File: src/rtl/hwpe_arb_pkg.sv
// -----------------------------------------------------------------------------
// hwpe_arb_pkg
// Shared definitions for the EAI ICB two-requester arbiter:
//   - arbiter FSM state encoding
//   - requester ID constants carried in the outstanding-ID FIFO
//   - err_src codes and a helper that maps a requester ID to its bus-error code
// -----------------------------------------------------------------------------
package hwpe_arb_pkg;

  typedef enum logic [1:0] {
    ST_IDLE = 2'd0,
    ST_OWN0 = 2'd1,
    ST_OWN1 = 2'd2
  } arb_state_e;

  localparam logic ID_R0 = 1'b0;
  localparam logic ID_R1 = 1'b1;

  localparam logic [1:0] ERR_NONE = 2'b00;
  localparam logic [1:0] ERR_R0   = 2'b01;
  localparam logic [1:0] ERR_R1   = 2'b10;
  localparam logic [1:0] ERR_SPUR = 2'b11;

  // Bus-error code for the requester that issued the failing command.
  function automatic logic [1:0] bus_err_code(input logic id);
    logic [1:0] code;
    if (id == ID_R1) begin
      code = ERR_R1;
    end else begin
      code = ERR_R0;
    end
    return code;
  endfunction

endpackage

File: src/rtl/eai_icb_id_fifo.sv
// -----------------------------------------------------------------------------
// eai_icb_id_fifo
// 1-bit wide FIFO holding the requester ID of every outstanding ICB command,
// in issue order. The head entry identifies who owns the next response.
// Ports:
//   clk, rst    clock, synchronous active-high reset (clears to empty)
//   i_push      write i_push_id at the tail
//   i_push_id   requester ID to store
//   i_pop       drop the head entry
//   o_full      DEPTH entries stored
//   o_empty     nothing stored
//   o_head      ID at the head (valid only when !o_empty)
// -----------------------------------------------------------------------------
module eai_icb_id_fifo #(
  parameter int DEPTH = 4
) (
  input  logic clk,
  input  logic rst,
  input  logic i_push,
  input  logic i_push_id,
  input  logic i_pop,
  output logic o_full,
  output logic o_empty,
  output logic o_head
);

  localparam int AW = $clog2(DEPTH);

  logic [DEPTH-1:0] r_mem;
  logic [AW-1:0]    r_wr_ptr;
  logic [AW-1:0]    r_rd_ptr;
  logic [AW:0]      r_count;
  logic             w_do_push;
  logic             w_do_pop;

  assign o_full  = (r_count == (AW+1)'(DEPTH));
  assign o_empty = (r_count == (AW+1)'(0));
  assign o_head  = r_mem[r_rd_ptr];

  // Pop is ignored when empty; a push while full is only taken if the head
  // leaves in the same cycle, so the occupancy can never overflow.
  assign w_do_pop  = i_pop & ~o_empty;
  assign w_do_push = i_push & (~o_full | w_do_pop);

  // Storage, pointers and occupancy counter.
  always_ff @(posedge clk) begin
    if (rst) begin
      r_mem    <= '0;
      r_wr_ptr <= '0;
      r_rd_ptr <= '0;
      r_count  <= '0;
    end else begin
      if (w_do_push) begin
        r_mem[r_wr_ptr] <= i_push_id;
        r_wr_ptr        <= r_wr_ptr + AW'(1);
      end
      if (w_do_pop) begin
        r_rd_ptr <= r_rd_ptr + AW'(1);
      end
      case ({w_do_push, w_do_pop})
        2'b10:   r_count <= r_count + (AW+1)'(1);
        2'b01:   r_count <= r_count - (AW+1)'(1);
        default: r_count <= r_count;
      endcase
    end
  end

endmodule

File: src/rtl/eai_icb_arb.sv
// -----------------------------------------------------------------------------
// eai_icb_arb
// Round-robin arbiter with burst locking in front of the single EAI ICB port.
//   r0_* : ReLU accumulator writeback stream (requester 0)
//   r1_* : fmap/kernel load engine (requester 1)
//   eai_icb_* : master side toward the memory port
//   busy      : arbiter owns the port or responses are still outstanding
//   err_pulse : one-cycle registered flag, err_src says why
//               (01 r0 bus error, 10 r1 bus error, 11 spurious response)
// Each accepted command pushes its requester ID into an ID FIFO; the head ID
// steers the next response back to the requester that issued it.
// Only valid/ready are steered; rdata/err fan out to both requesters.
// -----------------------------------------------------------------------------
module eai_icb_arb
  import hwpe_arb_pkg::*;
#(
  parameter int OUTS_DEPTH = 4,
  parameter int BURST_MAX  = 8
) (
  input  logic        clk,
  input  logic        rst,

  input  logic        r0_cmd_valid,
  output logic        r0_cmd_ready,
  input  logic [31:0] r0_cmd_addr,
  input  logic        r0_cmd_read,
  input  logic [31:0] r0_cmd_wdata,
  input  logic [3:0]  r0_cmd_wmask,
  output logic        r0_rsp_valid,
  input  logic        r0_rsp_ready,
  output logic [31:0] r0_rsp_rdata,
  output logic        r0_rsp_err,

  input  logic        r1_cmd_valid,
  output logic        r1_cmd_ready,
  input  logic [31:0] r1_cmd_addr,
  input  logic        r1_cmd_read,
  input  logic [31:0] r1_cmd_wdata,
  input  logic [3:0]  r1_cmd_wmask,
  output logic        r1_rsp_valid,
  input  logic        r1_rsp_ready,
  output logic [31:0] r1_rsp_rdata,
  output logic        r1_rsp_err,

  output logic        eai_icb_cmd_valid,
  input  logic        eai_icb_cmd_ready,
  output logic [31:0] eai_icb_cmd_addr,
  output logic        eai_icb_cmd_read,
  output logic [31:0] eai_icb_cmd_wdata,
  output logic [3:0]  eai_icb_cmd_wmask,
  input  logic        eai_icb_rsp_valid,
  output logic        eai_icb_rsp_ready,
  input  logic [31:0] eai_icb_rsp_rdata,
  input  logic        eai_icb_rsp_err,

  output logic        busy,
  output logic        err_pulse,
  output logic [1:0]  err_src
);

  localparam int CW = (BURST_MAX > 1) ? $clog2(BURST_MAX) : 1;
  localparam logic [CW-1:0] BURST_LAST = CW'(BURST_MAX - 1);

  arb_state_e    r_state;
  arb_state_e    w_state_nxt;
  logic          r_last_owner;
  logic [CW-1:0] r_burst_cnt;
  logic          r_err_pulse;
  logic [1:0]    r_err_src;

  logic          w_leave;
  logic          w_cmd_hs;
  logic          w_rsp_hs;
  logic          w_spurious;
  logic          w_fifo_full;
  logic          w_fifo_empty;
  logic          w_fifo_head;
  logic          w_burst_end;

  // --------------------------------------------------------------------------
  // Outstanding-ID FIFO
  // --------------------------------------------------------------------------
  eai_icb_id_fifo #(
    .DEPTH (OUTS_DEPTH)
  ) u_id_fifo (
    .clk       (clk),
    .rst       (rst),
    .i_push    (w_cmd_hs),
    .i_push_id ((r_state == ST_OWN1) ? ID_R1 : ID_R0),
    .i_pop     (w_rsp_hs),
    .o_full    (w_fifo_full),
    .o_empty   (w_fifo_empty),
    .o_head    (w_fifo_head)
  );

  // --------------------------------------------------------------------------
  // Command side
  // --------------------------------------------------------------------------
  assign w_cmd_hs    = eai_icb_cmd_valid & eai_icb_cmd_ready;
  assign w_burst_end = w_cmd_hs & (r_burst_cnt == BURST_LAST);

  // FSM state register.
  always_ff @(posedge clk) begin
    if (rst) begin
      r_state <= ST_IDLE;
    end else begin
      r_state <= w_state_nxt;
    end
  end

  // Next-state logic. IDLE never grants in the same cycle; ties go to the
  // requester that did not own the port last. The burst limit only forces a
  // hand-over when the other requester is actually waiting.
  always_comb begin
    w_state_nxt = r_state;
    w_leave     = 1'b0;
    case (r_state)
      ST_IDLE: begin
        if (r0_cmd_valid & r1_cmd_valid) begin
          w_state_nxt = (r_last_owner == ID_R1) ? ST_OWN0 : ST_OWN1;
        end else if (r0_cmd_valid) begin
          w_state_nxt = ST_OWN0;
        end else if (r1_cmd_valid) begin
          w_state_nxt = ST_OWN1;
        end else begin
          w_state_nxt = ST_IDLE;
        end
      end
      ST_OWN0: begin
        if (~r0_cmd_valid | (w_burst_end & r1_cmd_valid)) begin
          w_leave     = 1'b1;
          w_state_nxt = r1_cmd_valid ? ST_OWN1 : ST_IDLE;
        end else begin
          w_state_nxt = ST_OWN0;
        end
      end
      ST_OWN1: begin
        if (~r1_cmd_valid | (w_burst_end & r0_cmd_valid)) begin
          w_leave     = 1'b1;
          w_state_nxt = r0_cmd_valid ? ST_OWN0 : ST_IDLE;
        end else begin
          w_state_nxt = ST_OWN1;
        end
      end
      default: begin
        w_state_nxt = ST_IDLE;
      end
    endcase
  end

  // Command mux and ready steering. Full is a registered condition, so a pop
  // this cycle cannot open the command path until the next one.
  always_comb begin
    eai_icb_cmd_valid = 1'b0;
    eai_icb_cmd_addr  = r0_cmd_addr;
    eai_icb_cmd_read  = r0_cmd_read;
    eai_icb_cmd_wdata = r0_cmd_wdata;
    eai_icb_cmd_wmask = r0_cmd_wmask;
    r0_cmd_ready      = 1'b0;
    r1_cmd_ready      = 1'b0;
    case (r_state)
      ST_OWN0: begin
        eai_icb_cmd_valid = r0_cmd_valid & ~w_fifo_full;
        r0_cmd_ready      = eai_icb_cmd_ready & ~w_fifo_full;
      end
      ST_OWN1: begin
        eai_icb_cmd_addr  = r1_cmd_addr;
        eai_icb_cmd_read  = r1_cmd_read;
        eai_icb_cmd_wdata = r1_cmd_wdata;
        eai_icb_cmd_wmask = r1_cmd_wmask;
        eai_icb_cmd_valid = r1_cmd_valid & ~w_fifo_full;
        r1_cmd_ready      = eai_icb_cmd_ready & ~w_fifo_full;
      end
      default: begin
        eai_icb_cmd_valid = 1'b0;
      end
    endcase
  end

  // Burst counter and round-robin history. The counter saturates so an
  // uncontested owner keeps streaming without wrapping.
  always_ff @(posedge clk) begin
    if (rst) begin
      r_last_owner <= ID_R1;
      r_burst_cnt  <= '0;
    end else if (w_leave) begin
      r_last_owner <= (r_state == ST_OWN1) ? ID_R1 : ID_R0;
      r_burst_cnt  <= '0;
    end else if (w_cmd_hs & (r_burst_cnt != BURST_LAST)) begin
      r_burst_cnt  <= r_burst_cnt + CW'(1);
    end else begin
      r_burst_cnt  <= r_burst_cnt;
    end
  end

  // --------------------------------------------------------------------------
  // Response side
  // --------------------------------------------------------------------------
  assign w_spurious = eai_icb_rsp_valid & w_fifo_empty;
  assign w_rsp_hs   = eai_icb_rsp_valid & eai_icb_rsp_ready & ~w_fifo_empty;

  assign r0_rsp_rdata = eai_icb_rsp_rdata;
  assign r1_rsp_rdata = eai_icb_rsp_rdata;
  assign r0_rsp_err   = eai_icb_rsp_err;
  assign r1_rsp_err   = eai_icb_rsp_err;

  // Steer valid/ready by the head ID; with nothing outstanding, any response
  // is accepted and dropped so the bus cannot lock up.
  always_comb begin
    r0_rsp_valid      = 1'b0;
    r1_rsp_valid      = 1'b0;
    eai_icb_rsp_ready = 1'b0;
    if (w_fifo_empty) begin
      eai_icb_rsp_ready = eai_icb_rsp_valid;
    end else if (w_fifo_head == ID_R1) begin
      r1_rsp_valid      = eai_icb_rsp_valid;
      eai_icb_rsp_ready = r1_rsp_ready;
    end else begin
      r0_rsp_valid      = eai_icb_rsp_valid;
      eai_icb_rsp_ready = r0_rsp_ready;
    end
  end

  // Registered error reporting: spurious responses take precedence.
  always_ff @(posedge clk) begin
    if (rst) begin
      r_err_pulse <= 1'b0;
      r_err_src   <= ERR_NONE;
    end else if (w_spurious) begin
      r_err_pulse <= 1'b1;
      r_err_src   <= ERR_SPUR;
    end else if (w_rsp_hs & eai_icb_rsp_err) begin
      r_err_pulse <= 1'b1;
      r_err_src   <= bus_err_code(w_fifo_head);
    end else begin
      r_err_pulse <= 1'b0;
      r_err_src   <= ERR_NONE;
    end
  end

  assign err_pulse = r_err_pulse;
  assign err_src   = r_err_src;
  assign busy      = (r_state != ST_IDLE) | ~w_fifo_empty;

endmodule

File: config.mk
export PLATFORM = asap7
export DESIGN_NAME = eai_icb_arb
export DESIGN_NICKNAME = d
export VERILOG_FILES = /design/src/rtl/hwpe_arb_pkg.sv /design/src/rtl/eai_icb_id_fifo.sv /design/src/rtl/eai_icb_arb.sv
export SDC_FILE = /design/constraint.sdc
export NUM_CORES = 1
export LEC_CHECK = 0
export BUFFER_PORTS_ARGS = -buffer_cell BUFx2_ASAP7_75t_R
export CAP_MARGIN = 10
export CORE_MARGIN = 1
export CORE_UTILIZATION = 34
export CORNER = TC
export CTS_CLUSTER_DIAMETER = 40
export DETAILED_ROUTE_END_ITERATION = 8
export PLACE_DENSITY = 0.8
export SKIP_CTS_REPAIR_TIMING = 1
export SYNTH_ARGS = -nofsm -noshare
export SYNTH_HDL_FRONTEND = slang
export SYNTH_HIERARCHICAL = 1
export SYNTH_MINIMUM_KEEP_SIZE = 0
export SYNTH_SLANG_ARGS = --single-unit
export TNS_END_PERCENT = 50
File: constraint.sdc
# times in ps, capacitances in fF
create_clock -name clk -period 314 [get_ports clk]
set_input_delay 31.4 -clock clk [delete_from_list [all_inputs] [get_ports clk]]
set_output_delay 31.4 -clock clk [all_outputs]
set_load 1 [all_outputs]
* Word level (Yosys, flattened, before mapping)
Cells that the tools add are included.
** Word-level totals
- Flip-flop bits (word level) :: 20
- Latch bits :: 0
- Memory bits (writable) :: 0
- Bits in read-only memories :: 0
- Memories :: 0
** Cells by class
- Add/sub/neg operators :: 5
- $mul :: 0
- Div/mod/pow operators :: 0
- Order comparisons :: 3
- Equality and inequality tests :: 7
- Shifts and indexed selects :: 0
- Multiplexer cells :: 36
- Bitwise gates (word level) :: 23
- Reductions and logical operators :: 6
** Operator list (count)
- $mux W32 :: 2
- $mux W2 :: 9
- $mux W1 :: 17
- $and A1 B1 Y1 :: 15
- $add A3 B1 Y3 const B :: 2
- $eq A3 B3 Y1 const B :: 2
- $lt A2 B3 Y1 const B :: 2
- $pmux W2 S3 :: 1
- $pmux W3 S2 :: 1
- $add A2 B1 Y2 const B :: 2
- $bwmux W4 :: 1
- $eq A2 B1 Y1 const B :: 2
- $eq A2 B2 Y1 const B :: 2
- $mux W4 :: 1
- $not A1 Y1 :: 4
- $or A1 B1 Y1 :: 4
- $pmux W1 S2 :: 2
- $reduce_bool A2 Y1 :: 2
- $logic_not A3 Y1 :: 1
- $ne A3 B3 Y1 const B :: 1
- $sub A3 B1 Y3 const B :: 1
- $bmux W1 S2 :: 1
- $demux W1 S2 :: 1
- $ge A2 B1 Y1 const B :: 1
- other kinds (3) :: 3

* Longest topological paths before layout
Gate-level depths: netlist (run 1).
- Depth in word-level cells :: 11
- Mapped depth :: 12

* By module
The synthesis (run 1) kept the hierarchy.
** By module, submodules not included
- eai_icb_arb :: instances 1, cells each 307, area each 27.498 µm², sequential area each 2.624 µm²
- eai_icb_id_fifo :: instances 1, cells each 82, area each 9.842 µm², sequential area each 3.208 µm²

* Least setup slack after synthesis (run 1)
OpenSTA, ideal clock, no wires.
- Path type :: reg-to-reg
- Start point :: register u_id_fifo.r_rd_ptr[0]
- End point :: register u_id_fifo.r_wr_ptr[1]
- Setup time :: 20.4 ps
- Data arrival time :: 338.7 ps
- Data required time :: 293.6 ps
- Path slack :: -45.1 ps
- Stages on the path, launching flop included :: 13
- Period minus slack after synthesis :: 359.1 ps
- Path through :: DFFHQNx1 -> BUFx2 -> NAND2x1 -> OA211x2 -> AO21x1 -> AND2x2 -> AOI21x1 -> NOR2x1 -> AND2x2 -> OR4x1 -> BUFx6f -> NAND3x1 -> AND3x1
** Between the ends
- Cells in the longest elaborated chain, start to end :: 9
** Ends and longest elaborated chain
- from (decl) :: line eai_icb_id_fifo.sv:31 : logic [AW-1:0] r_rd_ptr;
- from (signal assigned) :: line eai_icb_id_fifo.sv:58 : r_rd_ptr <= r_rd_ptr + AW'(1);
- $bmux W1 S2 :: line eai_icb_id_fifo.sv:38 : assign o_head = r_mem[r_rd_ptr];
- $mux W1 (implied by the code) :: line eai_icb_id_fifo.sv:38
- named net w_fifo_head :: line eai_icb_arb.sv:77 : logic w_fifo_head;
- $mux W1 :: line eai_icb_arb.sv:215 : end else if (w_fifo_head == ID_R1) begin
- $mux W1 :: line eai_icb_arb.sv:213 : if (w_fifo_empty) begin
- $and A1 B1 Y1 (2 in a row) :: line eai_icb_arb.sv:200 : assign w_rsp_hs = eai_icb_rsp_valid & eai_icb_rsp_ready & ~w_fifo_empty;
- named net w_rsp_hs :: line eai_icb_arb.sv:73 : logic w_rsp_hs;
- $and A1 B1 Y1 :: line eai_icb_id_fifo.sv:42 : assign w_do_pop = i_pop & ~o_empty;
- $or A1 B1 Y1 :: line eai_icb_id_fifo.sv:43 : assign w_do_push = i_push & (~o_full | w_do_pop);
- $and A1 B1 Y1 :: line eai_icb_id_fifo.sv:43
- to (signal assigned) :: line eai_icb_id_fifo.sv:55 : r_wr_ptr <= r_wr_ptr + AW'(1);
- to (decl) :: line eai_icb_id_fifo.sv:30 : logic [AW-1:0] r_wr_ptr;
The timed path passes the listed nets, and every way through them passes these cells. The select of a mux whose other input is x is not followed.
A chain may end at the register's enable or synchronous reset.

* Final worst setup path (run 1)
- Start point :: register u_id_fifo.r_rd_ptr[0]
- End point :: register u_id_fifo.r_mem[0]
** Between the ends
- Cells in the longest elaborated chain, start to end :: 9
** Ends and longest elaborated chain
- $bmux W1 S2 :: line eai_icb_id_fifo.sv:38
- $mux W1 (implied by the code) :: line eai_icb_id_fifo.sv:38
- named net w_fifo_head :: line eai_icb_arb.sv:77
- $mux W1 :: line eai_icb_arb.sv:215
- $mux W1 :: line eai_icb_arb.sv:213
- $and A1 B1 Y1 (2 in a row) :: line eai_icb_arb.sv:200
- named net w_rsp_hs :: line eai_icb_arb.sv:73
- $and A1 B1 Y1 :: line eai_icb_id_fifo.sv:42
- $or A1 B1 Y1 :: line eai_icb_id_fifo.sv:43
- $and A1 B1 Y1 :: line eai_icb_id_fifo.sv:43
- to (signal, indexed assignment) :: line eai_icb_id_fifo.sv:54 : r_mem[r_wr_ptr] <= i_push_id;
- to (decl) :: line eai_icb_id_fifo.sv:29 : logic [DEPTH-1:0] r_mem;
The timed path passes the listed nets, and every way through them passes these cells. The select of a mux whose other input is x is not followed.

==> results of run 1 <==
flip-flops by register name (all words and copies together) (netlist names):
register,cells
err_src,2
r_burst_cnt,3
u_id_fifo/r_rd_ptr,2
u_id_fifo/r_mem,4
err_pulse,1
r_last_owner,1
u_id_fifo/r_count,3
u_id_fifo/r_wr_ptr,2
r_state,2
cells in the final DEF (no fill, tap or decap), types with 2 or more instances in the layout:
cell type,count
AND4x1,2
OR5x1,2
AND5x1,3
BUFx12f,3
OA21x2,11
AO21x1,79
OR4x1,4
NOR2x1,6
AOI21x1,3
OR2x2,2
OR3x1,8
BUFx6f,2
AND2x4,2
NAND2x1,9
BUFx3,20
BUFx2,229
AND2x2,8
INVx2,6
INVx1,22
OAI22x1,3
OA211x2,6
OAI21x1,4
DFFHQNx1,19
AND3x1,83
worst paths after layout:
path / start / end / slack [ps] / cells past startpoint
hold / removal: eai_icb_rsp_valid / err_pulse$_SDFF_PP0_ / 6 / 2
hold reg to reg: r_burst_cnt[2]$_SDFFE_PP0P_ / r_burst_cnt[2]$_SDFFE_PP0P_ / 71 / 2
setup reg to reg: u_id_fifo/r_rd_ptr[0]$_SDFFE_PP0P_ / u_id_fifo/r_mem[0]$_SDFFE_PP0P_ / -39 / 11
setup / recovery: u_id_fifo/r_rd_ptr[0]$_SDFFE_PP0P_ / u_id_fifo/r_mem[0]$_SDFFE_PP0P_ / -39 / 11
per-stage QoR:
step	TNS (ps)	setup slack (ps)	hold WS [ps]	instance area, um2	power (uW)
global route	-453.9	-47.43	4.579	52.88	259.1
detailed placement	-327.2	-39.35	62.83	51.57	210.5
floorplan	-246.4	-32.34	37.68	37.70	161.0
global placement	-267.7	-35.08	62.83	51.57	209.4
finish	-315.7	-39.37	6.019	52.88	250.4
CTS	-2990	-46.91	6.698	51.90	247.4
per-layer routing:
layer / track usage [%] / wire [um]
M2: 18.74 / 383
M3: 16.14 / 516
M4: 6.623 / 271
M5: 4.927 / 164
M6: 0.4975 / 4
M7: 0 / 0
worst max-delay path: cells and delay by family, from the launching register on:
kind	cells	cell delay, ps
AO/OA/AOI/OAI	5	142
buffers and inverters	1	25
flip-flops	1	74
AND/OR/NAND/NOR	5	111
cell type report:
type                    count  area (um2)
fillers                   524       54.05
multi-input cells         246       23.59
repair buffers            252       19.51
flip-flops and latches     20       5.847
well taps                  76       2.216
inverters                  29       1.385
clock buffers               4      0.3353
report_power, final:
group,switching (uW),internal (uW)
Sequential,1.43,77.2
Combinational,55.0,77.3
Clock,23.8,15.7
Total,80.2,170
cell families after synthesis:
kind of cell	share of synthesized area, %
AO/OA/AOI/OAI	28.62
XOR/XNOR	0.4295
buffers and inverters	22.37
flip-flops	15.62
AND/OR/NAND/NOR	32.96
==> impl_metrics.env, run 1 <==
export IMPL_ant_nets=0
export IMPL_gp_congestion=0.5557
export IMPL_cts_buffers_inserted=3
export IMPL_clock_sinks=20
export IMPL_grt_pass1_vias=3883
export IMPL_htreeDepth=1
export IMPL_dp_cells=619
export IMPL_yosysUniqueCellTypes=30
export IMPL_ir_drop_mv=1.507
export IMPL_report_final_slew_viol_count=0
export IMPL_setup_ws_ps=-39.37
export IMPL_crit_arrival_ps=403
export IMPL_vias_per_cell=6.636
export IMPL_power_density_nw_per_um2=4735
export IMPL_io_pin_count=324
export IMPL_clock_latency_ps=47
export IMPL_p_leak_uw=0.05191
export IMPL_wirelength_mm=1.341
export IMPL_grt_pass1_wl_mm=1.901
export IMPL_rows=38
export IMPL_critPathKind="reg -> reg"
export IMPL_maxCapViolCount=0
export IMPL_crit_chain="NAND2x1 > OA211x2 > AO21x2 > AND2x4 > AOI21x1 > NOR2x1 > AND2x4 > OR4x1 > BUFx6f > AO21x1 > OA211x2"
export IMPL_die_width_um=12.48
export IMPL_cp_max_fo=11
export IMPL_period_share_pct=112.5
export IMPL_outcome="complete, but fails checks"
export IMPL_cp_start_kind="flip-flop"
export IMPL_final_nets=731
export IMPL_synthCells=389
export IMPL_worst_pin_slew_ps=102.6
export IMPL_fin_cells=627
export IMPL_setup_viol=12
export IMPL_cp_required_ps=364
export IMPL_fmax_mhz=2830
export IMPL_synth_seq_cells=20
export IMPL_violations="negative setup slack"
export IMPL_netlist_top_cells_area="AND3x1, AO21x1, BUFx2"
export IMPL_yosysWarningCount=33
export IMPL_grt_usage_pct=9.384
export IMPL_start_util_pct=34.92
export IMPL_diodes=0
export IMPL_post_synth_top_area_cell="AND3x1"
export IMPL_async_flop_share_pct=0
export IMPL_hold_viol_final=0
export IMPL_core_um2=106.9
export IMPL_portBuffers=227
export IMPL_slew_headroom_pct=67.93
export IMPL_first_pass_iters=4
export IMPL_ys_flop_type="DFFHQNx1"
export IMPL_synth_top_area_share_pct=19.68
export IMPL_slowest_delay_ps=74
export IMPL_yosysMostFrequentCell="BUFx2"
export IMPL_clockBufferDepth=2
export IMPL_cts_tree="done"
export IMPL_vias=4161
export IMPL_synth_commonest_cells="BUFx2, AND3x1, AO21x1"
export IMPL_clk_transition_reported_paths_ps=36
export IMPL_route_detailed_drc=0
export IMPL_drt_initial_drc_count=106
export IMPL_die_y_um=12.48
export IMPL_synth_area_um2=37.34
export IMPL_dieArea_um2=155.7
export IMPL_rsz0062_at_grt="yes"
export IMPL_syn_nets=568
export IMPL_place_hpwl_mm=1.129
export IMPL_min_period_ps=353.4
export IMPL_wl_per_cell_um=2.139
export IMPL_gr_total_overflow=0
export IMPL_root_buffer="BUFx2"
export IMPL_ys_seq_area_share_pct=15.62
export IMPL_area_growth_synth_to_final_pct=41.63
export IMPL_grt_max_degree=74
export IMPL_drive_gt1_share_pct=54.81
export IMPL_post_route_util_pct=49.45
export IMPL_hold_class="in -> reg"
export IMPL_syn_avg_cell_area_um2=0.09599
export IMPL_cpMaxStageDelayCell="DFFHQNx1"
export IMPL_finalClockSkew_ps=4.015
export IMPL_crit_path_end_kind="flip-flop"
Power figures use the tool's default switching activity.
==> run 2, diff against run 1 <==
ABC_AREA = 1   (was not set)
CAP_MARGIN = 40   (was 10)
==> run 2 against run 1 <==
The flow still finishes with violations (negative setup slack). Clock skew fell by 0.37 ps. Via count is 1.1% lower. Design area up 0.61%. Global-route usage up 0.55 points. Final cell count is 0.80% higher. Hold slack improved by 2.8 ps. Area after synthesis is 2.0% higher. Sequential share of layout area fell by 0.067 points. Fmax rose by 6.2%. Critical endpoint is now u_id_fifo/r_mem[3]$_SDFFE_PP0P_.
==> impl_metrics.env, run 2 <==
export IMPL_worst_pin_slew_ps=113.2
export IMPL_synth_commonest_cells="BUFx2, AND3x1, AO21x1"
export IMPL_ys_flop_type="DFFHQNx1"
export IMPL_crit_arrival_ps=374
export IMPL_core_um2=108.0
export IMPL_synth_seq_cells=20
export IMPL_finalClockSkew_ps=3.644
export IMPL_p_sw_share_pct=36.08
export IMPL_pwr_share_seq_pct=29.0
export IMPL_synth_top_area_share_pct=17.45
export IMPL_p_leak_uw=0.04995
export IMPL_tns_ps=-132.4
export IMPL_rows=38
export IMPL_wirelength_mm=1.379
export IMPL_whs_path_depth=3
export IMPL_final_common_cell="BUFx2"
export IMPL_cp_max_fo=5
export IMPL_vias_per_cell=6.509
export IMPL_ir_drop_mv=1.639
export IMPL_min_period_ps=332.7
export IMPL_worstHoldEndpoint="r_state[0]$_SDFF_PP0_"
export IMPL_power_uw=280.8
export IMPL_async_flop_share_pct=0
export IMPL_dieArea_um2=158.4
export IMPL_ff_latch_area_um2=5.847
export IMPL_slew_headroom_pct=64.63
export IMPL_netlist_top_cells_area="AND3x1, AO21x1, BUFx2"
export IMPL_synth_area_um2=38.10
export IMPL_timing_rr_start="u_id_fifo/r_rd_ptr[1]$_SDFFE_PP0P_"
export IMPL_crit_path_end_kind="flip-flop"
export IMPL_grt_pass1_vias=3922
export IMPL_place_hpwl_mm=1.206
export IMPL_die_y_um=12.59
export IMPL_diodes=0
export IMPL_pre_cts_ws_ps=-20.08
export IMPL_outcome="complete, but fails checks"
export IMPL_intPower_uw=179.4
export IMPL_setup_viol=12
export IMPL_grt_usage_pct=9.938
export IMPL_grt_max_degree=70
export IMPL_ys_seq_area_share_pct=15.31
export IMPL_die_width_um=12.59
export IMPL_fmax_mhz=3005
export IMPL_syn_nets=568
export IMPL_period_share_pct=106.0
export IMPL_root_buffer="BUFx2"
export IMPL_largestRegisters="u_id_fifo/r_mem (4), r_burst_cnt (3), u_id_fifo/r_count (3)"
export IMPL_layout_common_cells="BUFx2, AND3x1, AO21x1"
export IMPL_drive_gt1_share_pct=53.60
export IMPL_clockBufferDepth=2
export IMPL_maxCapViolCount=0
export IMPL_cp_start_kind="flip-flop"
export IMPL_area_growth_synth_to_final_pct=39.65
export IMPL_yosysWarningCount=33
export IMPL_report_final_slew_viol_count=0
export IMPL_wl_per_cell_um=2.182
export IMPL_synthCells=389
export IMPL_post_synth_top_area_cell="AND3x1"
export IMPL_fill_cells=552
export IMPL_io_pin_count=324
export IMPL_comb_power_share_pct=57.6
export IMPL_start_util_pct=35.26
export IMPL_rrSetupSlack_ps=-19
export IMPL_gp_congestion=0.6207
export IMPL_portBuffers=227
export IMPL_hp_start="r0_cmd_valid"
export IMPL_regMostFlops="u_id_fifo/r_mem"
export IMPL_cts_tree="done"
export IMPL_power_switching_uw=101.3
export IMPL_hold_ws_ps=8.848
export IMPL_gr_total_overflow=0
export IMPL_final_nets=736
export IMPL_hold_class="in -> reg"
export IMPL_syn_avg_cell_area_um2=0.09794
export IMPL_ant_nets=0
export IMPL_yosysUniqueCellTypes=31
export IMPL_largest_reg_flops=4
export IMPL_power_density_nw_per_um2=5278
export IMPL_clock_sinks=20
export IMPL_vias=4114
export IMPL_cp_required_ps=355
export IMPL_grt_pass1_wl_mm=2.054
export IMPL_yosysMostFrequentCell="BUFx2"
export IMPL_r2r_end="u_id_fifo/r_mem[3]$_SDFFE_PP0P_"
export IMPL_htreeDepth=1
export IMPL_clock_latency_ps=49
export IMPL_cts_buffers_inserted=3
export IMPL_first_pass_iters=4
export IMPL_route_detailed_drc=0
export IMPL_drt_initial_drc_count=59
export IMPL_setup_ws_ps=-18.73
export IMPL_clk_transition_reported_paths_ps=39
export IMPL_reg2reg_depth=11
export IMPL_hold_viol_final=0
export IMPL_rsz0062_at_grt="yes"
export IMPL_critPathKind="reg -> reg"
export IMPL_multi_input_area_um2=23.81
export IMPL_violations="negative setup slack"
export IMPL_pwr_share_clk_pct=13.4
## run 2: layer usage
layer	part of all wire, %	global-route usage, %	wire length [um]
M7	0	0	0
M2	29	17.93	394
M5	11	6.336	158
M4	20	8.407	274
M6	2.5	2.534	35
M3	37	15.85	516
## run 2: worst max path at each step
| stage | to | start | cells past startpoint |
|---|---|---|---|
| after floorplan | u_id_fifo/r_count[0]$_SDFFE_PP0P_ | u_id_fifo/r_rd_ptr[1]$_SDFFE_PP0P_ | 12 |
| after global placement | u_id_fifo/r_mem[3]$_SDFFE_PP0P_ | u_id_fifo/r_rd_ptr[1]$_SDFFE_PP0P_ | 11 |
| after detailed placement | u_id_fifo/r_mem[3]$_SDFFE_PP0P_ | u_id_fifo/r_rd_ptr[0]$_SDFFE_PP0P_ | 11 |
| after CTS | u_id_fifo/r_mem[3]$_SDFFE_PP0P_ | u_id_fifo/r_rd_ptr[1]$_SDFFE_PP0P_ | 11 |
| after global routing | u_id_fifo/r_mem[3]$_SDFFE_PP0P_ | u_id_fifo/r_rd_ptr[1]$_SDFFE_PP0P_ | 11 |
| final | u_id_fifo/r_mem[3]$_SDFFE_PP0P_ | u_id_fifo/r_rd_ptr[1]$_SDFFE_PP0P_ | 11 |
## run 2: worst max-delay path, stage by stage, from the launching register on
cell and delay, ps:
DFFHQNx1 62, INVx1 17, AO21x1 24, AO21x1 25
NAND2x1 19, OA21x2 27, OA211x2 33, BUFx3 23
OAI21x1 19, OR3x1 40, AND2x2 25, NOR2x1 10
## run 2: final cells by class
| class | instances | area share, % |
|---|---|---|
| Inverter | 32 | 3.152 |
| Tap cell | 76 | 4.166 |
| Timing Repair Buffer | 255 | 36.39 |
| Multi-Input combinational cell | 245 | 44.75 |
| Clock buffer | 3 | 0.4111 |
| Clock inverter | 1 | 0.1370 |
| Sequential cell | 20 | 10.99 |
## run 2: through the flow
stage	util, %	cell area (um2)	cells
detailed placement	48.38	52.27	623
global route	49.24	53.20	632
floorplan	-	38.21	389
global placement	48.38	52.27	623
finish	49.24	53.20	632
CTS	48.65	52.56	627
## run 2: logic make-up (layout without fill, tap and decap cells)
logic type,after synthesis,count (layout),share of synthesized area (%)
xor+xnor,4,4,1.722
compound gates,110,110,27.71
flops,20,20,15.31
buf+inv,124,291,22.20
simple gates,131,131,33.07
## run 2: power by group through the flow
stage / combinational (uW) / clock [uW] / sequential [uW]
6_report: 162 / 37.7 / 81.4
5_1_grt: 169 / 39.4 / 81.5
4_1_cts: 160 / 37.5 / 81.3
3_5_place_dp: 160 / 0 / 84.8
3_3_place_gp: 159 / 0 / 84.7
2_1_floorplan: 103 / 0 / 84.5
